`config.mk`:
```
export PLATFORM = ihp-sg13g2
export DESIGN_NAME = up_bus_master
export DESIGN_NICKNAME = d
export VERILOG_FILES = /design/src/rtl/up_bus_master.sv
export SDC_FILE = /design/constraint.sdc
export NUM_CORES = 1
export LEC_CHECK = 0
export ABC_AREA = 1
export BUFFER_PORTS_ARGS = -buffer_cell sg13g2_buf_2
export CAP_MARGIN = 10
export CORE_UTILIZATION = 45
export DETAILED_ROUTE_END_ITERATION = 8
export PLACE_DENSITY = 0.76
export SLEW_MARGIN = 40
export SYNTH_ARGS = -nofsm -noshare
export SYNTH_HDL_FRONTEND = slang
export SYNTH_SLANG_ARGS = --single-unit
```
`constraint.sdc`:
```
create_clock -name clk -period 1.1 [get_ports clk]
set_clock_uncertainty 0.1 [all_clocks]
set_input_delay 0.165 -clock clk [delete_from_list [all_inputs] [get_ports clk]]
set_output_delay 0.165 -clock clk [all_outputs]
set_load 0.005 [all_outputs]
```
`src/rtl/up_bus_master.sv`:
```
`timescale 1ns/1ps
// up_bus_master
// Initiator for the processor-bus register interface (upen/upws/uprs/updi/
// updo/upack). It takes one read or write command at a time over a
// valid/ready port, runs a single bus access and returns the result over a
// valid/ready response port.
//
// Optional feature macro: UPMST_TIMEOUT_EN
//   Defined   : an access with no upack for TOUT_CYC cycles ends with
//               rsp_err = 1.
//   Undefined : no wait counter; ACCESS waits for upack indefinitely and
//               rsp_err is tied to 0.
//
// Ports
//   clk, rst            clock, asynchronous active-high reset
//   cmd_vld/cmd_rdy     command handshake; cmd_wr, cmd_addr, cmd_wdat payload
//   rsp_vld/rsp_rdy     response handshake; rsp_rdat, rsp_err payload
//   upa, upen, upws,    registered bus address, enable, write/read strobes,
//   uprs, updi          write data
//   updo, upack         OR-reduced read data and acknowledge from responders
module up_bus_master #(
  parameter int CPUW     = 8,
  parameter int ADDW     = 8,
  parameter int TOUT_CYC = 16
) (
  input  logic            clk,
  input  logic            rst,
  input  logic            cmd_vld,
  output logic            cmd_rdy,
  input  logic            cmd_wr,
  input  logic [ADDW-1:0] cmd_addr,
  input  logic [CPUW-1:0] cmd_wdat,
  output logic            rsp_vld,
  input  logic            rsp_rdy,
  output logic [CPUW-1:0] rsp_rdat,
  output logic            rsp_err,
  output logic [ADDW-1:0] upa,
  output logic            upen,
  output logic            upws,
  output logic            uprs,
  output logic [CPUW-1:0] updi,
  input  logic [CPUW-1:0] updo,
  input  logic            upack
);

  // Elaboration-time guard on the timeout range (the counter is 16 bits).
  generate
    if (TOUT_CYC < 1 || TOUT_CYC > 65535) begin : g_bad_tout
      $error("up_bus_master: TOUT_CYC out of range 1..65535");
    end
  endgenerate

  typedef enum logic [1:0] {
    IDLE   = 2'd0,
    ACCESS = 2'd1,
    RESP   = 2'd2
  } state_t;

  state_t state_reg;

  // Ready straight from the state so it reads 1 while reset holds IDLE.
  assign cmd_rdy = (state_reg == IDLE);

`ifdef UPMST_TIMEOUT_EN
  localparam logic [15:0] TOUT_LAST = 16'(TOUT_CYC - 1);
  logic [15:0] wait_cnt_reg;
`else
  assign rsp_err = 1'b0;
`endif

  always_ff @(posedge clk or posedge rst) begin
    if (rst) begin
      state_reg <= IDLE;
      upa       <= '0;
      upen      <= 1'b0;
      upws      <= 1'b0;
      uprs      <= 1'b0;
      updi      <= '0;
      rsp_vld   <= 1'b0;
      rsp_rdat  <= '0;
`ifdef UPMST_TIMEOUT_EN
      rsp_err      <= 1'b0;
      wait_cnt_reg <= '0;
`endif
    end else begin
      case (state_reg)
        IDLE: begin
          // cmd_rdy is 1 in this state, so cmd_vld alone completes the handshake.
          if (cmd_vld) begin
            upa       <= cmd_addr;
            upen      <= 1'b1;
            upws      <= cmd_wr;
            uprs      <= ~cmd_wr;
            updi      <= cmd_wr ? cmd_wdat : '0;
`ifdef UPMST_TIMEOUT_EN
            wait_cnt_reg <= '0;
`endif
            state_reg <= ACCESS;
          end
        end

        ACCESS: begin
          // An ack always wins, even on the edge where the timeout would fire.
          if (upack) begin
            rsp_rdat  <= uprs ? updo : '0;
            rsp_vld   <= 1'b1;
            upa       <= '0;
            upen      <= 1'b0;
            upws      <= 1'b0;
            uprs      <= 1'b0;
            updi      <= '0;
`ifdef UPMST_TIMEOUT_EN
            rsp_err   <= 1'b0;
`endif
            state_reg <= RESP;
          end
`ifdef UPMST_TIMEOUT_EN
          else if (wait_cnt_reg == TOUT_LAST) begin
            // Abandon the access; the bus is returned fully to its idle value.
            rsp_rdat  <= '0;
            rsp_err   <= 1'b1;
            rsp_vld   <= 1'b1;
            upa       <= '0;
            upen      <= 1'b0;
            upws      <= 1'b0;
            uprs      <= 1'b0;
            updi      <= '0;
            state_reg <= RESP;
          end else if (wait_cnt_reg != 16'hFFFF) begin
            wait_cnt_reg <= wait_cnt_reg + 16'd1;
          end
`endif
        end

        RESP: begin
          if (rsp_rdy) begin
            rsp_vld   <= 1'b0;
`ifdef UPMST_TIMEOUT_EN
            rsp_err   <= 1'b0;
`endif
            state_reg <= IDLE;
          end
        end

        default: state_reg <= IDLE;
      endcase
    end
  end

endmodule

```
# == Word level (Yosys, flattened, before mapping) ==
# Index checks and enable logic that the tools add are counted.
# word_totals
register_bits,30
inputBits,30
# op_classes
muxes,21
n_reduce_logical,7
eq_ne,5
bitwise,1
# ops
op,count
two-way mux 8 bit,5
case mux 8 bit (2 select lines),2
AND reduction 3 bit,3
case mux 1 bit (2 select lines),4
two-way mux 1 bit,6
two-way mux 2 bit,3
!= test 2 bit (second input constant),3
case mux 2 bit (3 select lines),1
nonzero test 2 bit,2
equality test 2 x 1 -> 1 bit (second input constant),1
equality test 2 bit (second input constant),1
zero test 2 bit,1
AND reduction 2 bit,1
inverter 1 bit,1

# == Longest topological paths before layout ==
# Gate-level depths: netlist (run 1).
# depth
ltp_word,3
ltp_mapped,6

# == Least setup slack after synthesis (run 1) ==
# No wires, ideal clock.
# synth_timing
path_type,register -> register
from,register state_reg[0]
to,register upa[0]
setup_slack_ns,0.273
setup_time_ns,0.117
stages_incl_launch_ff,7
t_arrival_ns,0.609
path_cell_list,dfrbpq_1 > nor2_2 > nand2_1 > buf_4 > buf_4 > nand3_1 > nand2_1
# synth_via
elab_chain_cells,3
# synth_lines
item,line_no,source
from (decl),59,state_t state_reg;
from (signal assigned),73,state_reg <= IDLE;
from (signal assigned),98,state_reg <= ACCESS;
from (signal assigned),115,state_reg <= RESP;
zero test 2 bit *,n/a,
net cmd_rdy,29,"output logic cmd_rdy,"
!= test 2 bit (no line) / nonzero test 2 bit (equally long branches),n/a,
AND reduction 3 bit (no line),n/a,
to (signal assigned),90,upa <= cmd_addr;
to (decl),37,"output logic [ADDW-1:0] upa,"
# Mark *: on every way through the listed nets, which the timed path passes. The rest lies on a longest branch.
# A chain may end at the register's enable or synchronous reset.

# == Final worst setup path (run 1) ==
# layout_timing
from,register state_reg[0]
to,register upa[2]
# layout_via
elab_chain_cells,3
# layout_lines
item,line_no,source
equality test 2 x 1 -> 1 bit / zero test 2 bit (equally long branches),86,case (state_reg)
!= test 2 bit (no line) / nonzero test 2 bit (equally long branches),n/a,
AND reduction 3 bit (no line),n/a,
# Parallel ways exist; a longest one is shown, timed or not.

==> reports/metrics.cfg, run 1 <==
[floorplan]
die-area_sq_um=11700
core_area_sq_um=4930
n_tap_cell=0
core.rowCount=18
ios=60
die_height_um=108
die_x_um=108
start_util_pct=48.7

[synth]
synth_flop_cell=dfrbpq_1
syn_nets=173
ys_warn_count=1
ys_types=17
ys_ff_latch=30
yosysMostFrequentCell=nand2_1
syn-cell-area_sq_um=2400
synth_top_area_share_pct=61.1
synth_area_leaders=dfrbpq_1 (61%), nand2_1 (16%), nand3_1 (6.8%), nor2b_1 (3.8%), o21ai_1 (3.8%)
synth_seq_area_share_pct=61.1
syn_inst=143
synth_area_per_cell_sq_um=16.8
yosys-top-cells-count=nand2_1 (53), dfrbpq_1 (30), nand3_1 (18)
yosysTopAreaCell=dfrbpq_1

[placed_design]
io_buffers=58
place_congestion=0.526
dp_hpwl_mm=4.08

[global_routing]
grt_pass1_vias=1259
grt_pass1_wl_mm=7.91
grt_max_degree=9
antenna_found_initial=0
grt-ovfl-total=0
grt_use_total_pct=6.21

[setup_path]
reg2reg_slack_ps=110
regToRegStartpoint=state_reg[0]$_DFFE_PP0P_
crit_path_max_fanout=8
worstPathRequired_ps=1100
startpoint=state_reg[0]$_DFFE_PP0P_
ff2ff_path_depth=5
cp-start-kind=flip-flop
criticalPathCategory=reg -> reg
cp-end-kind=flip-flop
worst_ep_arrival_time_ps=990

[run]
cap_viol_max_count=0

[worst_hold_path]
hold_path.startpoint=upack
holdPathStages=2
hold_class=in -> reg

[power_and_ir_drop]
leakage_uw=0.132
p_per_area_nw_per_um2=1280
peakVddDrop_uv=7200

[clocking]
post-cts-setup-buffer-count=0
cts_tree=done
worst_skew_pair.late_latency_ps=220
cts_root_buffer=buf_4
path_clk_slew_ps=40
cts_inserted_buffers=9
cts.sinks=30
cts_resized=0
cts.path.max_buffers=2
h-tree-depth=3
cts_hold_buf=0

[routing]
ant_nets=0
drc=0
drt-pass1-iter-count=4
wl_per_cell_um=22.9
routed_wl_mm=5.02
avgViaCountPerCell=5.32
vias=1166
drtIter0Drc=77

[timing]
fmaxAchievable_mhz=1010
worst_pin_slew_ps=234
period_needed_ps=989
finalHoldViolations=0
slew_violations=0
drv_fanout=0
holdWs_ps=8.63
timing.final.crit_share_pct=89.9
max_slew_margin_pct=90.7
rsz0062_at_grt=false
finalSetupTns_ps=0
setup_viol=0

[final_layout]
final_nets=249
n_fill_cell=268
syn2layout_area_growth_pct=28.9
multi_input_area_sq_um=795
num_antenna_cells=0
regArea_sq_um=1470
reg_top3=rsp_rdat (8), upa (8), updi (8)
drive_above_1_share_pct=34.2

[run_status]
outcome=complete, no violations

[through the flow]
step	setup WS [ps]	instance area, sq um	util [%]	std cells	power (uW)
final	111	3100	62.8	219	3960
after global routing	28.9	3100	62.8	219	4190
after CTS	98.9	3100	62.8	219	3990
after detailed placement	115	2960	60.0	208	3430
after global placement	145	2960	60.0	208	3390
after floorplan	109	2400	-	143	2870
[per-layer routing]
metal	wire (um)	vias up	part of all wire, %	track usage [%]
Metal1	-	628	-	-
Metal4	77	0	1.5	0
Metal3	2170	14	43	9.31
Metal5	0	-	0	0
Metal2	2770	524	55	16.5
[path summary, 6_finish.rpt]
check	endpoint
setup / recovery	upa[2]$_DFFE_PP0P_
hold / removal	state_reg[0]$_DFFE_PP0P_
setup reg to reg	upa[2]$_DFFE_PP0P_
hold reg to reg	rsp_rdat[5]$_DFFE_PP0P_
max in group asynchronous	upen$_DFFE_PP0P_
min in group asynchronous	rsp_rdat[6]$_DFFE_PP0P_
[cells in the final DEF, fill, tap and decap left out]
master | Yosys | routed
buf_4 | 5 | 10
inv_2 | 1 | 1
nand2_1 | 53 | 53
buf_2 | 1 | 62
nor2b_1 | 10 | 10
nor2_2 | 1 | 1
nand2_2 | 1 | 1
nand3_1 | 18 | 18
nor3_1 | 2 | 2
tielo | 1 | 1
inv_1 | 4 | 6
dfrbpq_1 | 30 | 30
a21oi_1 | 1 | 1
buf_1 | 3 | 11
o21ai_1 | 10 | 10
nor2_1 | 1 | 1
nand2b_1 | 1 | 1
[cell type report]
class | count | area share [%]
flip-flops and latches | 30 | 47.4
multi-input cells | 98 | 25.6
tie cells | 1 | 0.234
inverters | 5 | 0.937
repair buffers | 74 | 21.2
clock buffers | 9 | 4.22
clock inverters | 2 | 0.351
[critical path: stages (launching register included)]
cell and delay (ps):
dfrbpq_1 220, nand3_1 180, buf_4 140, buf_2 120, nand3_1 60, nand2_1 50
[kinds of logic after synthesis]
group,share of synthesized area [%]
and+or+nand+nor,28.9
buffers and inverters,5.51
DFF,61.1
other,0.302
AOI/OAI and AO/OA,4.15
[where the power goes]
group / switching, uW / total, uW / internal (uW)
logic: 556 / 1070 / 515
clock network: 256 / 560 / 304
registers: 166 / 2330 / 2170
total: 977 / 3960 / 2980
Power figures use the tool's default switching activity.
==> inputs of run 2 (changes only) <==
Settings changed: MAX_ROUTING_LAYER from default to Metal4.
==> reports/metrics.cfg, run 2 (synthesized netlist as in run 1, its figures left out) <==
[run_status]
outcome=complete, no violations

[clocking]
cts_root_buffer=buf_4
h-tree-depth=3
post-cts-setup-buffer-count=0
worst_skew_pair.late_latency_ps=220
cts_tree=done
path_clk_slew_ps=40
cts_hold_buf=0
cts.sinks=30
cts_resized=0
cts.path.max_buffers=2
cts_inserted_buffers=9

[power_and_ir_drop]
power_switching_uw=980
power_frac_seq_pct=58.8
p_per_area_nw_per_um2=1280
pwr-share-clk_pct=14.1
leakage_uw=0.132
netSwitchingFraction_pct=24.7
pwr-share-comb_pct=27.1
power.internal_uw=2980
total_power_uw=3960
peakVddDrop_uv=7260

[floorplan]
die-area_sq_um=11700
start_util_pct=48.7
n_tap_cell=0
core.rowCount=18
die_height_um=108
die_x_um=108
ios=60
core_area_sq_um=4930

[global_routing]
grt_pass1_vias=1271
grt_use_total_pct=8.68
antenna_found_initial=0
grt_pass1_wl_mm=7.91
grt_max_degree=9
grt-ovfl-total=0

[timing]
slew_violations=0
finalSetupTns_ps=0
finalWorstSetupSlack_ps=103
max_slew_margin_pct=90.7
finalHoldViolations=0
worst_pin_slew_ps=234
fmaxAchievable_mhz=1000
drv_fanout=0
rsz0062_at_grt=false
holdWs_ps=7.67
setup_viol=0
timing.final.crit_share_pct=90.7
period_needed_ps=997

[setup_path]
worst_ep_arrival_time_ps=990
crit_path_max_fanout=8
criticalPathCategory=reg -> reg
worstPathRequired_ps=1100
cp-start-kind=flip-flop
cp-end-kind=flip-flop

[final_layout]
reg_top3=rsp_rdat (8), upa (8), updi (8)
fin_util_pct=62.8
n_fill_cell=268
num_antenna_cells=0
layout_commonest_cell=buf_2
syn2layout_area_growth_pct=28.9
drive_above_1_share_pct=34.2
layout_common_cells=buf_2 (62), nand2_1 (53), dfrbpq_1 (30)
final_nets=249

[placed_design]
place_congestion=0.654
dp_hpwl_mm=4.08
io_buffers=58
place_ws_ps=115

[routing]
routed_wl_mm=5.04
avgViaCountPerCell=5.37
wl_per_cell_um=23.0
ant_nets=0
drtIter0Drc=77
drc=0
vias=1175
drt-pass1-iter-count=4

[worst_hold_path]
hold_class=in -> reg

[run]
cap_viol_max_count=0

run 2: worst max-delay path, cell delays in order, from the launching register on:
cell      delay (ps)
dfrbpq_1         230
nand3_1          190
buf_4            140
buf_2            120
nand3_1           60
nand2_1           50
run 2: power groups by stage:
stage | Combinational [uW] | Clock, uW | Sequential [uW]
2_1_floorplan | 540 | 0 | 2330
3_3_place_gp | 1050 | 0 | 2340
3_5_place_dp | 1080 | 0 | 2350
4_1_cts | 1090 | 570 | 2340
5_1_grt | 1200 | 614 | 2370
6_report | 1080 | 558 | 2330
run 2: through the flow:
stage / cells / cell area [sq um]
finish: 219 / 3100
global route: 219 / 3100
CTS: 219 / 3100
detailed placement: 208 / 2960
global placement: 208 / 2960
floorplan: 143 / 2400
run 2: worst paths after layout:
check | from | end | slack [ps] | depth (start not counted)
min in group asynchronous | rst | rsp_rdat[6]$_DFFE_PP0P_ | 110 | 2
hold reg to reg | rsp_rdat[7]$_DFFE_PP0P_ | rsp_rdat[7]$_DFFE_PP0P_ | 190 | 2
setup / recovery | state_reg[0]$_DFFE_PP0P_ | upa[2]$_DFFE_PP0P_ | 100 | 5
hold / removal | upack | state_reg[0]$_DFFE_PP0P_ | 8 | 2
max in group asynchronous | rst | updi[6]$_DFFE_PP0P_ | 480 | 3
setup reg to reg | state_reg[0]$_DFFE_PP0P_ | upa[2]$_DFFE_PP0P_ | 100 | 5
run 2: layout make-up:
type,instances,area [sq um],area share (%)
clock inverter,2,10.9,0.351
sequential,30,1470,47.4
tie,1,7.26,0.234
multi-input combinational,98,795,25.6
timing repair buffer,74,657,21.2
inverter,5,29.0,0.937
clock buffer,9,131,4.22
run 2: per-layer routing:
metal	share of wire, %	wire length [um]	global-route usage (%)	vias to the layer above
Metal1	-	-	-	628
Metal2	56	2810	16.5	537
Metal3	43	2190	9.31	10
Metal4	0.69	35	0	0
Metal5	0	0	-	-
==> inputs of run 3 (changes only) <==
Settings changed: CORE_UTILIZATION 45 to 48, PLACE_DENSITY 0.76 to 0.8.
==> reports/metrics.cfg, run 3 (synthesized netlist as in run 1, its figures left out) <==
[run_status]
outcome=complete, no violations

[timing]
fmaxAchievable_mhz=1010
setup_viol=0
finalSetupTns_ps=0
timing.final.crit_share_pct=89.7
rsz0062_at_grt=false
finalHoldViolations=0
max_slew_margin_pct=91.8
drv_fanout=0
worst_pin_slew_ps=206
period_needed_ps=986
finalWorstSetupSlack_ps=114
slew_violations=0

[clocking]
cts_tree=done
cts.sinks=30
h-tree-depth=3
cts_hold_buf=0
cts_root_buffer=buf_4
worst_skew_pair.late_latency_ps=210
cts.path.max_buffers=2
cts_inserted_buffers=9
path_clk_slew_ps=40

[routing]
vias=1144
drc=0
avgViaCountPerCell=5.18
drt-pass1-iter-count=5
drtIter0Drc=50
wl_per_cell_um=23.2
routed_wl_mm=5.13
ant_nets=0

[run]
cap_viol_max_count=0

[global_routing]
grt-ovfl-total=0
grt_use_total_pct=9.47
antenna_found_initial=0
grt_pass1_wl_mm=8.02
grt_max_degree=9
grt_pass1_vias=1240

[worst_hold_path]
hold_path.startpoint=upack
hold_class=in -> reg

[power_and_ir_drop]
peakVddDrop_uv=9970
p_per_area_nw_per_um2=1270
leakage_uw=0.118

[floorplan]
core.rowCount=18
n_tap_cell=0
core_area_sq_um=4770
die_x_um=106
die_height_um=106
die-area_sq_um=11200
start_util_pct=50.4
ios=60

[placed_design]
dp_hpwl_mm=4.18
place_ws_ps=89.2
io_buffers=58
place_congestion=0.665
placed_area_sq_um=2970

[setup_path]
crit_path_max_fanout=8
startpoint=state_reg[1]$_DFFE_PP0P_
slowest_delay_ps=200
regToRegStartpoint=state_reg[1]$_DFFE_PP0P_
crit_slowest_cell=dfrbpq_1
critPathBufInv=2
path_cells=inv_2 > nand3_1 > buf_2 > nand2_2 > nand2_1 > nand2_1
cp-end-kind=flip-flop
cp-start-kind=flip-flop
crit_top_cell=nand2_1
worst_ep_arrival_time_ps=980
criticalPathCategory=reg -> reg
critical-path-top-delay-family=simple AND/OR/NAND/NOR gates
worstPathRequired_ps=1090

[final_layout]
reg_top3=rsp_rdat (8), upa (8), updi (8)
drive_above_1_share_pct=36.2
final_nets=251
fin_util_pct=65.8
fin_area_sq_um=3140
num_antenna_cells=0
syn2layout_area_growth_pct=30.5
layout_common_cells=buf_2 (66), nand2_1 (53), dfrbpq_1 (30)
layout_commonest_cell=buf_2

## run 3: worst paths after layout
path                            depth (start not counted)                  endpoint  slack, ps
worst max-delay path                                    6       updi[7]$_DFFE_PP0P_        110
max in group asynchronous                               4   rsp_rdat[3]$_DFFE_PP0P_        440
worst min register to register                          2   rsp_rdat[3]$_DFFE_PP0P_        190
worst min-delay path                                    2  state_reg[0]$_DFFE_PP0P_         20
worst max register to register                          6       updi[7]$_DFFE_PP0P_        110
min in group asynchronous                               2       updi[7]$_DFFE_PP0P_        200
## run 3: layout make-up
| type | instances | area, sq um |
|---|---|---|
| clock buffer | 9 | 131 |
| timing repair buffer | 76 | 695 |
| tie | 1 | 7.26 |
| sequential | 30 | 1470 |
| inverter | 5 | 29.0 |
| fill | 256 | 1630 |
| multi-input combinational | 98 | 795 |
| clock inverter | 2 | 10.9 |
## run 3: what timing repair did
item / 4_1_cts / 5_1_grt
setup buffers: 0 / 3
setup endpoints to repair: 0 / 16
gates resized for setup: 0 / 4
## run 3: metrics by stage
stage / std cells / hold slack [ps] / total power, uW
detailed placement: 207 / 181 / 3440
CTS: 218 / 11.2 / 3990
global route: 221 / 8.60 / 4220
floorplan: 143 / 146 / 2870
finish: 221 / 17.7 / 3970
global placement: 207 / 178 / 3380
## run 3: report_power, final
part,switching [uW],internal (uW)
logic,561,524
registers,174,2170
clock network,245,304
total,980,2990
## run 3: per-layer routing
layer | GRT usage, % | wire, um | vias to the layer above
Metal1 | - | - | 634
Metal2 | 18.2 | 2980 | 497
Metal3 | 9.80 | 2080 | 13
Metal4 | 0.264 | 69 | 0
Metal5 | - | 0 | -
